**src/rtl/instr_fetch_stage.sv**
```systemverilog
// Instruction fetch stage: PC sequencing, branch/jump redirect, IF/ID latch, HALT/FAULT stop.
// Define FETCH_STATS_EN to build the fetch/redirect statistics counters.
//
// state    | meaning
// ---------+-----------------------------------------------------------
// ST_RUN   | fetching: redirect > stall > sequential, one word per edge
// ST_HALT  | HALT_INSTR latched; PC frozen, IF/ID invalid after 1 cycle
// ST_FAULT | illegal redirect or fetch past LIMIT_PC; only rst_n exits
module instr_fetch_stage #(
  parameter logic [31:0] RESET_PC   = 32'h0040_0000,
  parameter logic [31:0] LIMIT_PC   = 32'h0040_0400,
  parameter logic [31:0] HALT_INSTR = 32'h0000_000C
) (
  input  logic        clk,
  input  logic        rst_n,
  input  logic        stall,
  input  logic        branch_taken,
  input  logic [31:0] branch_target,
  input  logic        jump,
  input  logic [31:0] jump_target,
  input  logic [31:0] instr_in,
  output logic [31:0] currPC,
  output logic [31:0] if_id_instr,
  output logic [31:0] if_id_pc4,
  output logic        if_id_valid,
  output logic        halted,
  output logic        fault,
  output logic [31:0] fetch_count,
  output logic [15:0] redirect_count
);

  localparam logic [1:0] ST_RUN   = 2'd0;
  localparam logic [1:0] ST_HALT  = 2'd1;
  localparam logic [1:0] ST_FAULT = 2'd2;

  logic [1:0]  state_q, state_d;
  logic [31:0] pc_q, pc_d;
  logic [31:0] instr_q, instr_d;
  logic [31:0] pc4_q, pc4_d;
  logic        valid_q, valid_d;

  logic        redir_req;
  logic [31:0] redir_target;
  logic        redir_bad;
  logic [31:0] pc_plus4;

  function automatic logic target_bad(input logic [31:0] t);
    return (t[1:0] != 2'b00) || (t < RESET_PC) || (t > LIMIT_PC);
  endfunction

  // branch wins over jump when both are asserted
  assign redir_req    = branch_taken | jump;
  assign redir_target = branch_taken ? branch_target : jump_target;
  assign redir_bad    = target_bad(redir_target);
  assign pc_plus4     = pc_q + 32'd4;

  always_comb begin
    state_d = state_q;
    pc_d    = pc_q;
    instr_d = instr_q;
    pc4_d   = pc4_q;
    valid_d = valid_q;
    case (state_q)
      ST_RUN: begin
        if (redir_req) begin
          valid_d = 1'b0;
          if (redir_bad) begin
            state_d = ST_FAULT;
          end else begin
            pc_d = redir_target;
          end
        end else if (!stall) begin
          instr_d = instr_in;
          pc4_d   = pc_plus4;
          valid_d = 1'b1;
          if (instr_in == HALT_INSTR) begin
            state_d = ST_HALT;
          end else if (pc_q == LIMIT_PC) begin
            // top word is latched, but nothing past it may be fetched
            state_d = ST_FAULT;
            valid_d = 1'b0;
          end else begin
            pc_d = pc_plus4;
          end
        end
      end
      ST_HALT: begin
        valid_d = 1'b0;
      end
      default: begin
        state_d = ST_FAULT;
        valid_d = 1'b0;
      end
    endcase
  end

  always_ff @(posedge clk) begin
    if (!rst_n) begin
      state_q <= ST_RUN;
      pc_q    <= RESET_PC;
      instr_q <= '0;
      pc4_q   <= '0;
      valid_q <= 1'b0;
    end else begin
      state_q <= state_d;
      pc_q    <= pc_d;
      instr_q <= instr_d;
      pc4_q   <= pc4_d;
      valid_q <= valid_d;
    end
  end

  assign currPC      = pc_q;
  assign if_id_instr = instr_q;
  assign if_id_pc4   = pc4_q;
  assign if_id_valid = valid_q;
  assign halted      = (state_q == ST_HALT);
  assign fault       = (state_q == ST_FAULT);

`ifdef FETCH_STATS_EN
  logic        fetch_evt;
  logic        redirect_evt;
  logic [31:0] fetch_cnt_q, fetch_cnt_d;
  logic [15:0] redir_cnt_q, redir_cnt_d;

  assign fetch_evt    = (state_q == ST_RUN) && !redir_req && !stall;
  assign redirect_evt = (state_q == ST_RUN) && redir_req && !redir_bad;

  always_comb begin
    fetch_cnt_d = fetch_cnt_q;
    redir_cnt_d = redir_cnt_q;
    if (fetch_evt) begin
      fetch_cnt_d = fetch_cnt_q + 32'd1;
    end
    if (redirect_evt && (redir_cnt_q != 16'hFFFF)) begin
      redir_cnt_d = redir_cnt_q + 16'd1;
    end
  end

  always_ff @(posedge clk) begin
    if (!rst_n) begin
      fetch_cnt_q <= '0;
      redir_cnt_q <= '0;
    end else begin
      fetch_cnt_q <= fetch_cnt_d;
      redir_cnt_q <= redir_cnt_d;
    end
  end

  assign fetch_count    = fetch_cnt_q;
  assign redirect_count = redir_cnt_q;
`else
  assign fetch_count    = '0;
  assign redirect_count = '0;
`endif

endmodule

```
**config.mk**
```make
export PLATFORM = ihp-sg13g2
export DESIGN_NAME = instr_fetch_stage
export DESIGN_NICKNAME = d
export VERILOG_FILES = /design/src/rtl/instr_fetch_stage.sv
export SDC_FILE = /design/constraint.sdc
export NUM_CORES = 1
export LEC_CHECK = 0
export BUFFER_PORTS_ARGS = -buffer_cell sg13g2_buf_2
export CORE_ASPECT_RATIO = 1.2
export CORE_MARGIN = 24
export CORE_UTILIZATION = 55
export DETAILED_ROUTE_END_ITERATION = 12
export GPL_TIMING_DRIVEN = 1
export PLACE_DENSITY = 0.88
export SYNTH_ARGS = -nofsm -noshare
export SYNTH_HDL_FRONTEND = slang
export SYNTH_SLANG_ARGS = --single-unit
```
**constraint.sdc**
```tcl
create_clock -name clk -period 2.9 [get_ports clk]
set_input_delay 0.29 -clock clk [delete_from_list [all_inputs] [get_ports clk]]
set_output_delay 0.29 -clock clk [all_outputs]
set_load 0.005 [all_outputs]
```
After elaboration in Yosys (flattened, before gate mapping)
Index checks and enable logic that the tools add are counted.
{"block": "classes", "n_reduce_logical": 8, "n_bitwise": 6, "muxes": 14, "add_sub_neg": 1, "n_eq_ne": 11, "order_cmp": 2}
{"op": "$mux 32", "n": 6}
{"op": "$add 32x3->32 const B", "n": 1}
{"op": "$eq 32x23->1 const B", "n": 1}
{"op": "$eq 32x4->1 const B", "n": 1}
{"op": "$gt 32x23->1 const B", "n": 1}
{"op": "$lt 32x23->1 const B", "n": 1}
{"op": "$mux 2", "n": 5}
{"op": "$ne 2x2->1 const B", "n": 3}
{"op": "$ne 3x3->1 const B", "n": 2}
{"op": "$not 1->1", "n": 5}
{"op": "$reduce_and 5->1", "n": 1}
{"op": "$ne 4x4->1 const B", "n": 1}
{"op": "$pmux 2 s2", "n": 1}
{"op": "$reduce_and 4->1", "n": 1}
{"op": "$reduce_and 3->1", "n": 1}
{"op": "$reduce_or 3->1", "n": 1}
{"op": "$eq 2x1->1 const B", "n": 1}
{"op": "$eq 2x2->1 const B", "n": 1}
{"op": "$logic_not 2->1", "n": 1}
{"op": "$logic_or 1x1->1", "n": 2}
{"op": "$mux 1", "n": 2}
{"op": "$ne 2x1->1 const B", "n": 1}
{"op": "$reduce_bool 2->1", "n": 1}
{"op": "$or 1x1->1", "n": 1}
{"block": "totals", "output_inout_bits": 147, "ff_bits": 99, "inputBits": 101, "elab_cells": 47}

Longest topological paths before layout
Gate-level depths: netlist of the first run.
{"block": "logic_depth", "word_depth": 7, "mapped_depth": 10}

Worst setup path after synthesis of the first run
No wires, ideal clock.
{"block": "synth_timing", "path_type": "input -> register", "startpoint": "in branch_taken", "endpoint": "reg pc_q[25] (netlist: currPC[25])", "required_ps": 2774, "path_buffers": 3, "setup_slack_ps": 1353, "setup_ps": 126, "stages": 10, "t_arrival_ps": 1420, "path_cell_list": "buf_8 inv_2 mux2_1 nor4_1 o21ai_1 a21o_1 buf_2 buf_4 or4_1 a21oi_1"}
{"block": "synth_via", "elab_chain_cells": 6}
{"element": "start: declaration", "line_no": "17", "source": "input logic branch_taken,"}
{"element": "$mux 32", "line_no": "53", "source": "assign redir_target = branch_taken ? branch_target : jump_target;"}
{"element": "$lt 32x23->1 / $reduce_bool 2->1 (equally long branches)", "line_no": "48", "source": "return (t[1:0] != 2'b00) || (t < RESET_PC) || (t > LIMIT_PC);"}
{"element": "$logic_or 1x1->1 (2 in a row)", "line_no": "48"}
{"element": "$ne 2x2->1 (no source line)"}
{"element": "$reduce_and 5->1 (no source line)"}
{"element": "end signal: assignment", "line_no": "106", "source": "pc_q <= pc_d;"}
{"element": "end: declaration", "line_no": "37", "source": "logic [31:0] pc_q, pc_d;"}
Parallel ways exist; a longest one is shown, timed or not. The select of a mux whose other input is x is not followed.
A chain may end at the register's enable or synchronous reset.

Worst setup path in the final report of the first run
{"block": "layout_timing", "startpoint": "reg pc_q[4] (netlist: currPC[4])", "endpoint": "reg pc_q[30] (netlist: currPC[30])"}
{"block": "layout_via", "elab_chain_cells": 5}
{"element": "$add 32x3->32", "line_no": "55", "source": "assign pc_plus4 = pc_q + 32'd4;"}
{"element": "$mux 32", "line_no": "78", "source": "end else if (pc_q == LIMIT_PC) begin"}
{"element": "$mux 32", "line_no": "76", "source": "if (instr_in == HALT_INSTR) begin"}
{"element": "$mux 32", "line_no": "72", "source": "end else if (!stall) begin"}
{"element": "$mux 32", "line_no": "65", "source": "if (redir_req) begin"}
Parallel ways exist; a longest one is shown, timed or not. The select of a mux whose other input is x is not followed.

==> flow_summary.toml, run 1 <==
[status]
status = "complete, but fails checks"
failed_checks = "fanout limit"

[sta]
drv_fanout = 1
fmax_mhz = 517
hold_viol = 0
hold_ws_ns = 0.171
period_share_pct = 66.7
finalSetupViolations = 0
fin_ws_ns = 0.966
slew_viol_final = 0
finClkSkew_ns = 0.00431
fin_setup_tns_ns = 0
relSlewSlack_pct = 83.5
grt_setup_unrepaired = "false"
worst_slew_pin_slew_ns = 0.413
final.min_clock_period_ns = 1.93

[finish]
diodes = 0
fillers = 899
final_util_pct = 73.3
layout-drive-gt1-share_pct = 20.9
multi_input_comb_area_um2 = 4660
area_delta_synth_final_pct = 28.2
regArea_um2 = 4850
final_nets = 1142

[global_routing]
antenna_found_initial = 0
grt_usage_pct = 10.6
grt_first_pass_wirelength_um = 41500
grt_pass1_vias = 5811
grt.overflow.total = 0
grt_max_degree = 17

[synth]
synth_cell_types = 34
ys_ff_latch = 99
synthMuxAreaShare_pct = 0.677
synth-warning-count = 1
synth_area_per_cell_um2 = 14.5
synth_compound_area_share_pct = 14.1
synthTopCellsByArea = "dfrbpq_1 (45%), a21oi_1 (8.0%), nand2_1 (7.9%)"
synth-xor-area-share_pct = 3.93
yosys.area_share.simple_pct = 24.8
synthCells = 741
netlist.area_leader.share_pct = 45.3
syn_area_um2 = 10700
synth_comb_area_leader = "simple AND/OR/NAND/NOR gates"
synth_area_leader_cell = "dfrbpq_1"
yosysSeqAreaShare_pct = 45.3

[clock_network]
clock_latency_ns = 0.30
ctsResizeCount = 0
h-tree-depth = 4
cts_tree = "built"
cts_buffer_depth = 2
numCtsBuffers = 17
cts_setup_buffers = 0
path_clk_slew_ns = 0.03
ctsHoldBuffers = 0
clock-root-buffer = "buf_8"
cts_sinks = 99

[floorplan]
num_rows = 39
taps = 0
dieArea_um2 = 35200
start_util_pct = 57.2
core-area_um2 = 18800
die_w_um = 175
ios = 248
die_height_um = 201

[place]
hpwl_um = 23400
preCtsSetupSlack_ns = 0.783
port_buffers = 199
place_congestion = 0.609

[job]
drv_cap = 0

[setup_path]
crit_fanout = 8
critPathSlowestCell = "nand4_1"
arrival_ns = 2.09
crit_path_end_kind = "flop"
cp_data_required_time_ns = 3.06
critPathKind = "flop to flop"
start_kind = "flop"
crit_buf_inv = 0
max_stage_delay_ns = 0.41
critical-path-top-delay-family = "simple AND/OR/NAND/NOR gates"
crit_chain = "nand4_1, or2_1, nor4_2, nand4_1, a21oi_1, a22oi_1, a21oi_1"

[drt]
via_per_inst = 5.59
drc = 0
wire_per_inst_um = 26.7
drt-total-wl_um = 28100
dr.pass1.iters = 5
vias = 5884
first_iter_violations = 329
ant_nets = 0

[power]
fin_total_pwr_w = 0.00339
powerDensity_nw_per_um2 = 247
leakage_nw = 388
vdd.ir_drop.worst_uv = 4160

[min_path]
hold_class = "input port to flop"
## worst reg2reg max path, stage by stage, from the launching register on
cell and delay [ns]:
dfrbpq_1 0.26, nand4_1 0.41, or2_1 0.29, nor4_2 0.26, nand4_1 0.29, a21oi_1 0.13, a22oi_1 0.07, a21oi_1 0.10
## cell families after synthesis
family | after synthesis
buf+inv | 141
mux | 4
compound gates | 160
other cells | 2
xor+xnor | 29
simple gates | 306
flops | 99
## metal layers
layer   GRT usage [%]  routed length, um
Metal5              0                 35
Metal3           15.6              11800
Metal2           28.0              15000
Metal4          0.260               1280
## power by group
part           total (W)  internal [W]  switching, W
sequential       0.00190       0.00189     0.0000155
combinational   0.000233     0.0000922      0.000140
clock            0.00126      0.000839      0.000417
## area by class of cell
| class | instances | area share (%) |
|---|---|---|
| Clock inverter | 13 | 0.515 |
| Multi-Input combinational cell | 499 | 33.9 |
| Tie cell | 147 | 7.77 |
| Timing Repair Buffer | 261 | 16.4 |
| Clock buffer | 17 | 5.46 |
| Sequential cell | 99 | 35.3 |
| Inverter | 16 | 0.647 |
## flip-flops by register name (all words and copies together) (netlist names)
signal and cells:
if_id_pc4 32, if_id_valid 1, state_q 2, if_id_instr 32, currPC 32
## synthesized netlist by cell type
cell type and instances:
inv_2 1, nand2b_1 4, nand3_1 11, or4_1 3
buf_2 12, xnor2_1 14, or2_1 3, mux2_1 4
tiehi 1, inv_1 15, buf_8 7, o21ai_1 48
nand3b_1 1, dfrbpq_1 99, or3_1 4, a21oi_1 94
and4_1 5, nor2b_1 4, buf_4 9, nand2_1 117
xor2_1 15, tielo 1, a21o_1 11, buf_1 97
a221oi_1 1, nor4_1 26, nor3_1 36, nand4_1 22
nor4_2 2, a22oi_1 6, and3_1 1, nor3_2 1
nor2_1 52, and2_1 14
## worst paths after layout
check	startpoint	to	slack [ns]	cells past startpoint
min reg2reg	if_id_instr[6]	if_id_instr[6]	0.30	2
max	currPC[4]	currPC[30]	0.97	7
min	instr_in[22]	if_id_instr[22]	0.17	3
max reg2reg	currPC[4]	currPC[30]	0.97	7
## cells in the final DEF, fill, tap and decap left out, types with 16 or more instances in the layout
| master | Yosys | routed |
|---|---|---|
| buf_2 | 12 | 199 |
| nand2_1 | 117 | 117 |
| dfrbpq_1 | 99 | 99 |
| tiehi | 1 | 99 |
| a21oi_1 | 94 | 94 |
| buf_1 | 97 | 62 |
| nor2_1 | 52 | 52 |
| o21ai_1 | 48 | 48 |
| tielo | 1 | 48 |
| nor3_1 | 36 | 36 |
| inv_1 | 15 | 28 |
| nor4_1 | 26 | 26 |
| nand4_1 | 22 | 22 |
| buf_16 | 0 | 16 |
## metrics by stage
stage               cells  instance area (um2)
global route         1052                13700
detailed placement   1022                12900
finish               1052                13700
CTS                  1052                13700
global placement     1022                12900
floorplan             886                11800
Power figures use the tool's default switching activity.
==> inputs of run 2 (changes only) <==
- CORE_UTILIZATION: 55 -> 46
- PLACE_DENSITY: 0.88 -> 0.78
- clock period: 2.9 -> 1.7 ns (I/O delays scaled with it)
==> run 2 against run 1 <==
The run still ends with fanout limit unresolved; setup slack lost 0.88 ns; register-to-register slack got worse by 0.88 ns; sequential share of layout area down 0.86 points; critical path type unchanged; critical endpoint is now currPC[24].
==> flow_summary.toml, run 2 (synthesis gave the netlist of run 1 again) <==
[status]
status = "complete, but fails checks"
failed_checks = "fanout limit"

[finish]
final_nets = 1179
fillers = 1246
final_common_cell = "buf_2"
final_util_pct = 62.3
layout-drive-gt1-share_pct = 22.2
area_delta_synth_final_pct = 31.4
final_cell_mix = "buf_2 (214), nand2_1 (117), tiehi (99)"
diodes = 0

[global_routing]
grt_max_degree = 17
antenna_found_initial = 0
grt_usage_pct = 9.23
grt_first_pass_wirelength_um = 42000
grt.overflow.total = 0
grt_pass1_vias = 5949

[setup_path]
crit_fanout = 6
arrival_ns = 1.78
crit_path_end_kind = "flop"
critPathKind = "flop to flop"
max_stage_delay_ns = 0.24
cp_data_required_time_ns = 1.87
crit_chain = "nand4_1, buf_1, or2_2, nor2_1, nand4_1, a221oi_1, nand2b_1, a21oi_1"
start_kind = "flop"
critPathSlowestCell = "a221oi_1"
cpMostUsedCell = "nand4_1"

[clock_network]
cts_buffer_depth = 2
clock_latency_ns = 0.30
ctsHoldBuffers = 0
path_clk_slew_ns = 0.03
cts_sinks = 99
cts_tree = "built"
clock-root-buffer = "buf_8"
numCtsBuffers = 17
h-tree-depth = 4

[sta]
finalSetupViolations = 0
slew_viol_final = 0
hold_viol = 0
relSlewSlack_pct = 88.4
grt_setup_unrepaired = "false"
fmax_mhz = 621
drv_fanout = 1
period_share_pct = 94.8
fin_setup_tns_ns = 0
worst_slew_pin_slew_ns = 0.291
hold_ws_ns = 0.0474
finClkSkew_ns = 0.00616
final.min_clock_period_ns = 1.61

[drt]
wire_per_inst_um = 26.0
via_per_inst = 5.34
dr.pass1.iters = 5
drt-total-wl_um = 28300
vias = 5815
drc = 0
ant_nets = 0
first_iter_violations = 413

[power]
powerDensity_nw_per_um2 = 412
combPwrFrac_pct = 7.1
pwr-share-clk_pct = 37.0
p_switching_w = 0.000979
switching_share_pct = 16.9
vdd.ir_drop.worst_uv = 10700
internal_power_w = 0.00482
power_frac_seq_pct = 55.9
leakage_nw = 601

[floorplan]
start_util_pct = 47.4
taps = 0
core-area_um2 = 22600
num_rows = 43
ios = 248
die_height_um = 215
dieArea_um2 = 40300
die_w_um = 187

[place]
port_buffers = 199
hpwl_um = 24000
place_congestion = 0.571

[job]
drv_cap = 0

[min_path]
hold_class = "input port to flop"
[run 2: cell types whose count changed in the layout (fill, tap and decap cells not counted)]
cell and delta:
a21o_1 -1, a21o_2 +1, buf_1 +20, buf_2 +15, buf_8 +2, dfrbpq_1 -1
dfrbpq_2 +1, nand2b_1 -1, nand2b_2 +1, nor4_1 -1, nor4_2 +1, or2_1 -1
or2_2 +1
[run 2: final cells by class]
cell class / instances / area, um2 / area share (%)
clock buffer: 17 / 749 / 5.32
multi-input combinational: 499 / 4680 / 33.2
tie: 147 / 1070 / 7.57
inverter: 16 / 88.9 / 0.631
timing repair buffer: 298 / 2580 / 18.3
sequential: 99 / 4850 / 34.4
clock inverter: 13 / 70.8 / 0.502
[run 2: per-layer routing]
layer / share of wire [%] / GRT usage [%] / wire length [um]
Metal4: 2.6 / 0.0112 / 728
Metal2: 55 / 24.3 / 15700
Metal5: 0 / 0 / 0
Metal3: 42 / 14.0 / 11900
[run 2: path summary, 6_finish.rpt]
path	startpoint	slack [ns]	endpoint	depth (start not counted)
max	currPC[2]	0.09	currPC[24]	8
max reg2reg	currPC[2]	0.09	currPC[24]	8
min reg2reg	if_id_instr[28]	0.29	if_id_instr[28]	2
min	instr_in[28]	0.05	if_id_instr[28]	3
[run 2: worst max-delay path, delay by kind of cell (launching register included)]
| kind | cells | cell delay, ns |
|---|---|---|
| buffers and inverters | 1 | 0.16 |
| AO/OA/AOI/OAI | 2 | 0.30 |
| AND/OR/NAND/NOR | 5 | 0.80 |
| flip-flops | 1 | 0.22 |
[run 2: through the flow]
stage | instance area [um2] | setup slack [ns] | cells | power [W]
2_1_floorplan | 11800 | 0.235 | 886 | 0.00350
3_3_place_gp | 13200 | -0.0678 | 1055 | 0.00366
3_5_place_dp | 13200 | -0.109 | 1056 | 0.00367
4_1_cts | 14000 | 0.0553 | 1086 | 0.00583
5_1_grt | 14100 | 0.00576 | 1089 | 0.00598
6_report | 14100 | 0.0890 | 1089 | 0.00580
[run 2: power by group through the flow]
stage	combinational, W	sequential (W)	clock [W]
2_1_floorplan	0.000230	0.00327	0
3_3_place_gp	0.000388	0.00327	0
3_5_place_dp	0.000394	0.00327	0
4_1_cts	0.000396	0.00324	0.00219
5_1_grt	0.000462	0.00325	0.00227
6_report	0.000411	0.00325	0.00215
[run 2: repair_timing]
| item | CTS | global route |
|---|---|---|
| setup endpoints to repair | 0 | 29 |
| setup buffers | 0 | 3 |
| gates resized for setup | 0 | 9 |
==> inputs of run 3 (changes only) <==
- CELL_PAD_IN_SITES_DETAIL_PLACEMENT: unset -> 2
- CELL_PAD_IN_SITES_GLOBAL_PLACEMENT: unset -> 2
- CORE_MARGIN: 24 -> 20
- CORE_UTILIZATION: 46 -> 28
- PLACE_DENSITY: 0.78 -> 0.77
==> run 3 against run 2 <==
Setup slack got worse by 0.011 ns; count of clock-buffer cells in the layout did not move; largest cell class unchanged; clock power grew 2%; highest routed layer unchanged; final cell count increased by 0.92%; critical path type unchanged; die area up 38%; the flow still finishes with violations (fanout limit); via count up 2.2%.
==> flow_summary.toml, run 3 (synthesis gave the netlist of run 1 again) <==
[status]
status = "complete, but fails checks"
failed_checks = "fanout limit"

[clock_network]
cts_buffer_depth = 2
cts_sinks = 99
clock-root-buffer = "buf_8"
cts_tree = "built"
numCtsBuffers = 17
clock_latency_ns = 0.30
h-tree-depth = 4
path_clk_slew_ns = 0.03
ctsHoldBuffers = 0

[floorplan]
ios = 248
taps = 0
core-area_um2 = 37000
dieArea_um2 = 55600
die_height_um = 254
num_rows = 55
start_util_pct = 28.9
die_w_um = 219

[power]
powerDensity_nw_per_um2 = 413
combPwrFrac_pct = 7.4
power_frac_seq_pct = 55.2
leakage_nw = 1460
internal_power_w = 0.00483
switching_share_pct = 17.8
p_switching_w = 0.00105
vdd.ir_drop.worst_uv = 10100
pwr-share-clk_pct = 37.4
fin_total_pwr_w = 0.00588

[sta]
fin_ws_ns = 0.0780
slew_viol_final = 0
period_share_pct = 95.4
relSlewSlack_pct = 88.8
finalSetupViolations = 0
drv_fanout = 1
finClkSkew_ns = 0.00685
worst_slew_pin_slew_ns = 0.282
fmax_mhz = 617
final.min_clock_period_ns = 1.62
hold_viol = 0

[finish]
final_cell_mix = "buf_2 (212), nand2_1 (117), dfrbpq_1 (99), tiehi (99), a21oi_1 (94)"
layout-drive-gt1-share_pct = 22.4
fillers = 2620
diodes = 0
area_delta_synth_final_pct = 32.8
fin_cells = 1099
final_common_cell = "buf_2"
final_nets = 1189
final_util_pct = 38.4

[job]
drv_cap = 0

[setup_path]
startpoint = "currPC[5]"
cp_data_required_time_ns = 1.88
crit_path_end_kind = "flop"
worst_r2r_path_depth = 9
r2r-start = "currPC[5]"
r2r-end = "currPC[24]"
critPathKind = "flop to flop"
r2r_slack_ns = 0.08
crit_path_end = "currPC[24]"
crit_fanout = 6
start_kind = "flop"
arrival_ns = 1.80

[drt]
drt-total-wl_um = 34300
wire_per_inst_um = 31.2
dr.pass1.iters = 4
ant_nets = 0
drc = 0
vias = 5943
via_per_inst = 5.41
first_iter_violations = 235

[global_routing]
grt_usage_pct = 8.02
grt.overflow.total = 0
grt_first_pass_wirelength_um = 50000
grt_max_degree = 17
antenna_found_initial = 0
grt_pass1_vias = 6386

[place]
place_congestion = 0.548
preCtsSetupSlack_ns = -0.0623
dp_cells = 1058
hpwl_um = 28200
port_buffers = 199

[min_path]
hold_class = "input port to flop"
-- run 3: cell count changes in the layout (fill, tap and decap cells not counted), sizes merged --
cell / change
buf: +10
-- run 3: how the worst min path moves through the flow --
| stage | start | to | slack (ns) | depth (start not counted) |
|---|---|---|---|---|
| after detailed placement | if_id_instr[9] | if_id_instr[9] | 0.29 | 2 |
| after floorplan | currPC[0] | currPC[0] | 0.27 | 1 |
| after CTS | instr_in[1] | if_id_instr[1] | 0.01 | 3 |
| after global placement | if_id_pc4[0] | if_id_pc4[0] | 0.28 | 2 |
| after global routing | instr_in[1] | if_id_instr[1] | 0.02 | 3 |
| final | instr_in[1] | if_id_instr[1] | 0.04 | 3 |
-- run 3: final cells by class --
cell class              instances  area, um2  area share (%)
flip-flops and latches         99       4850            34.1
multi-input cells             499       4680            32.8
repair buffers                308       2730            19.2
tie cells                     147       1070            7.50
clock buffers                  17        749            5.26
inverters                      16       88.9           0.625
clock inverters                13       70.8           0.497
-- run 3: critical path: stages (launching register included) --
cell      delay, ns
dfrbpq_1       0.20
nand4_1        0.18
buf_2          0.15
or2_2          0.21
nor2_1         0.13
nand4_1        0.14
buf_2          0.12
a221oi_1       0.18
nand2b_1       0.13
a21oi_1        0.06
-- run 3: metal layers --
layer	wire [um]	track usage [%]	share of wire [%]	vias to the layer above
Metal5	0	0	0	-
Metal3	14100	11.7	41	64
Metal1	-	-	-	3095
Metal4	434	0.0157	1.3	0
Metal2	19700	21.4	58	2784
-- run 3: timing repair --
action,CTS,global route
endpoints found under the setup margin,0,36
gates resized for setup,0,6
setup buffers,0,11
-- run 3: power groups by stage --
stage | Clock, W | Sequential (W) | Combinational (W)
2_1_floorplan | 0 | 0.00327 | 0.000230
3_5_place_dp | 0 | 0.00327 | 0.000426
4_1_cts | 0.00225 | 0.00324 | 0.000429
3_3_place_gp | 0 | 0.00327 | 0.000417
5_1_grt | 0.00233 | 0.00325 | 0.000492
6_report | 0.00220 | 0.00324 | 0.000437
-- run 3: per-stage QoR --
stage	hold slack [ns]	TNS (ns)	cell area [um2]
after floorplan	0.274	0	11800
after global placement	0.284	0	13300
after detailed placement	0.290	-0.270	13300
after CTS	0.0116	0	14100
after global routing	0.0223	-0.110	14200
final	0.0437	0	14200
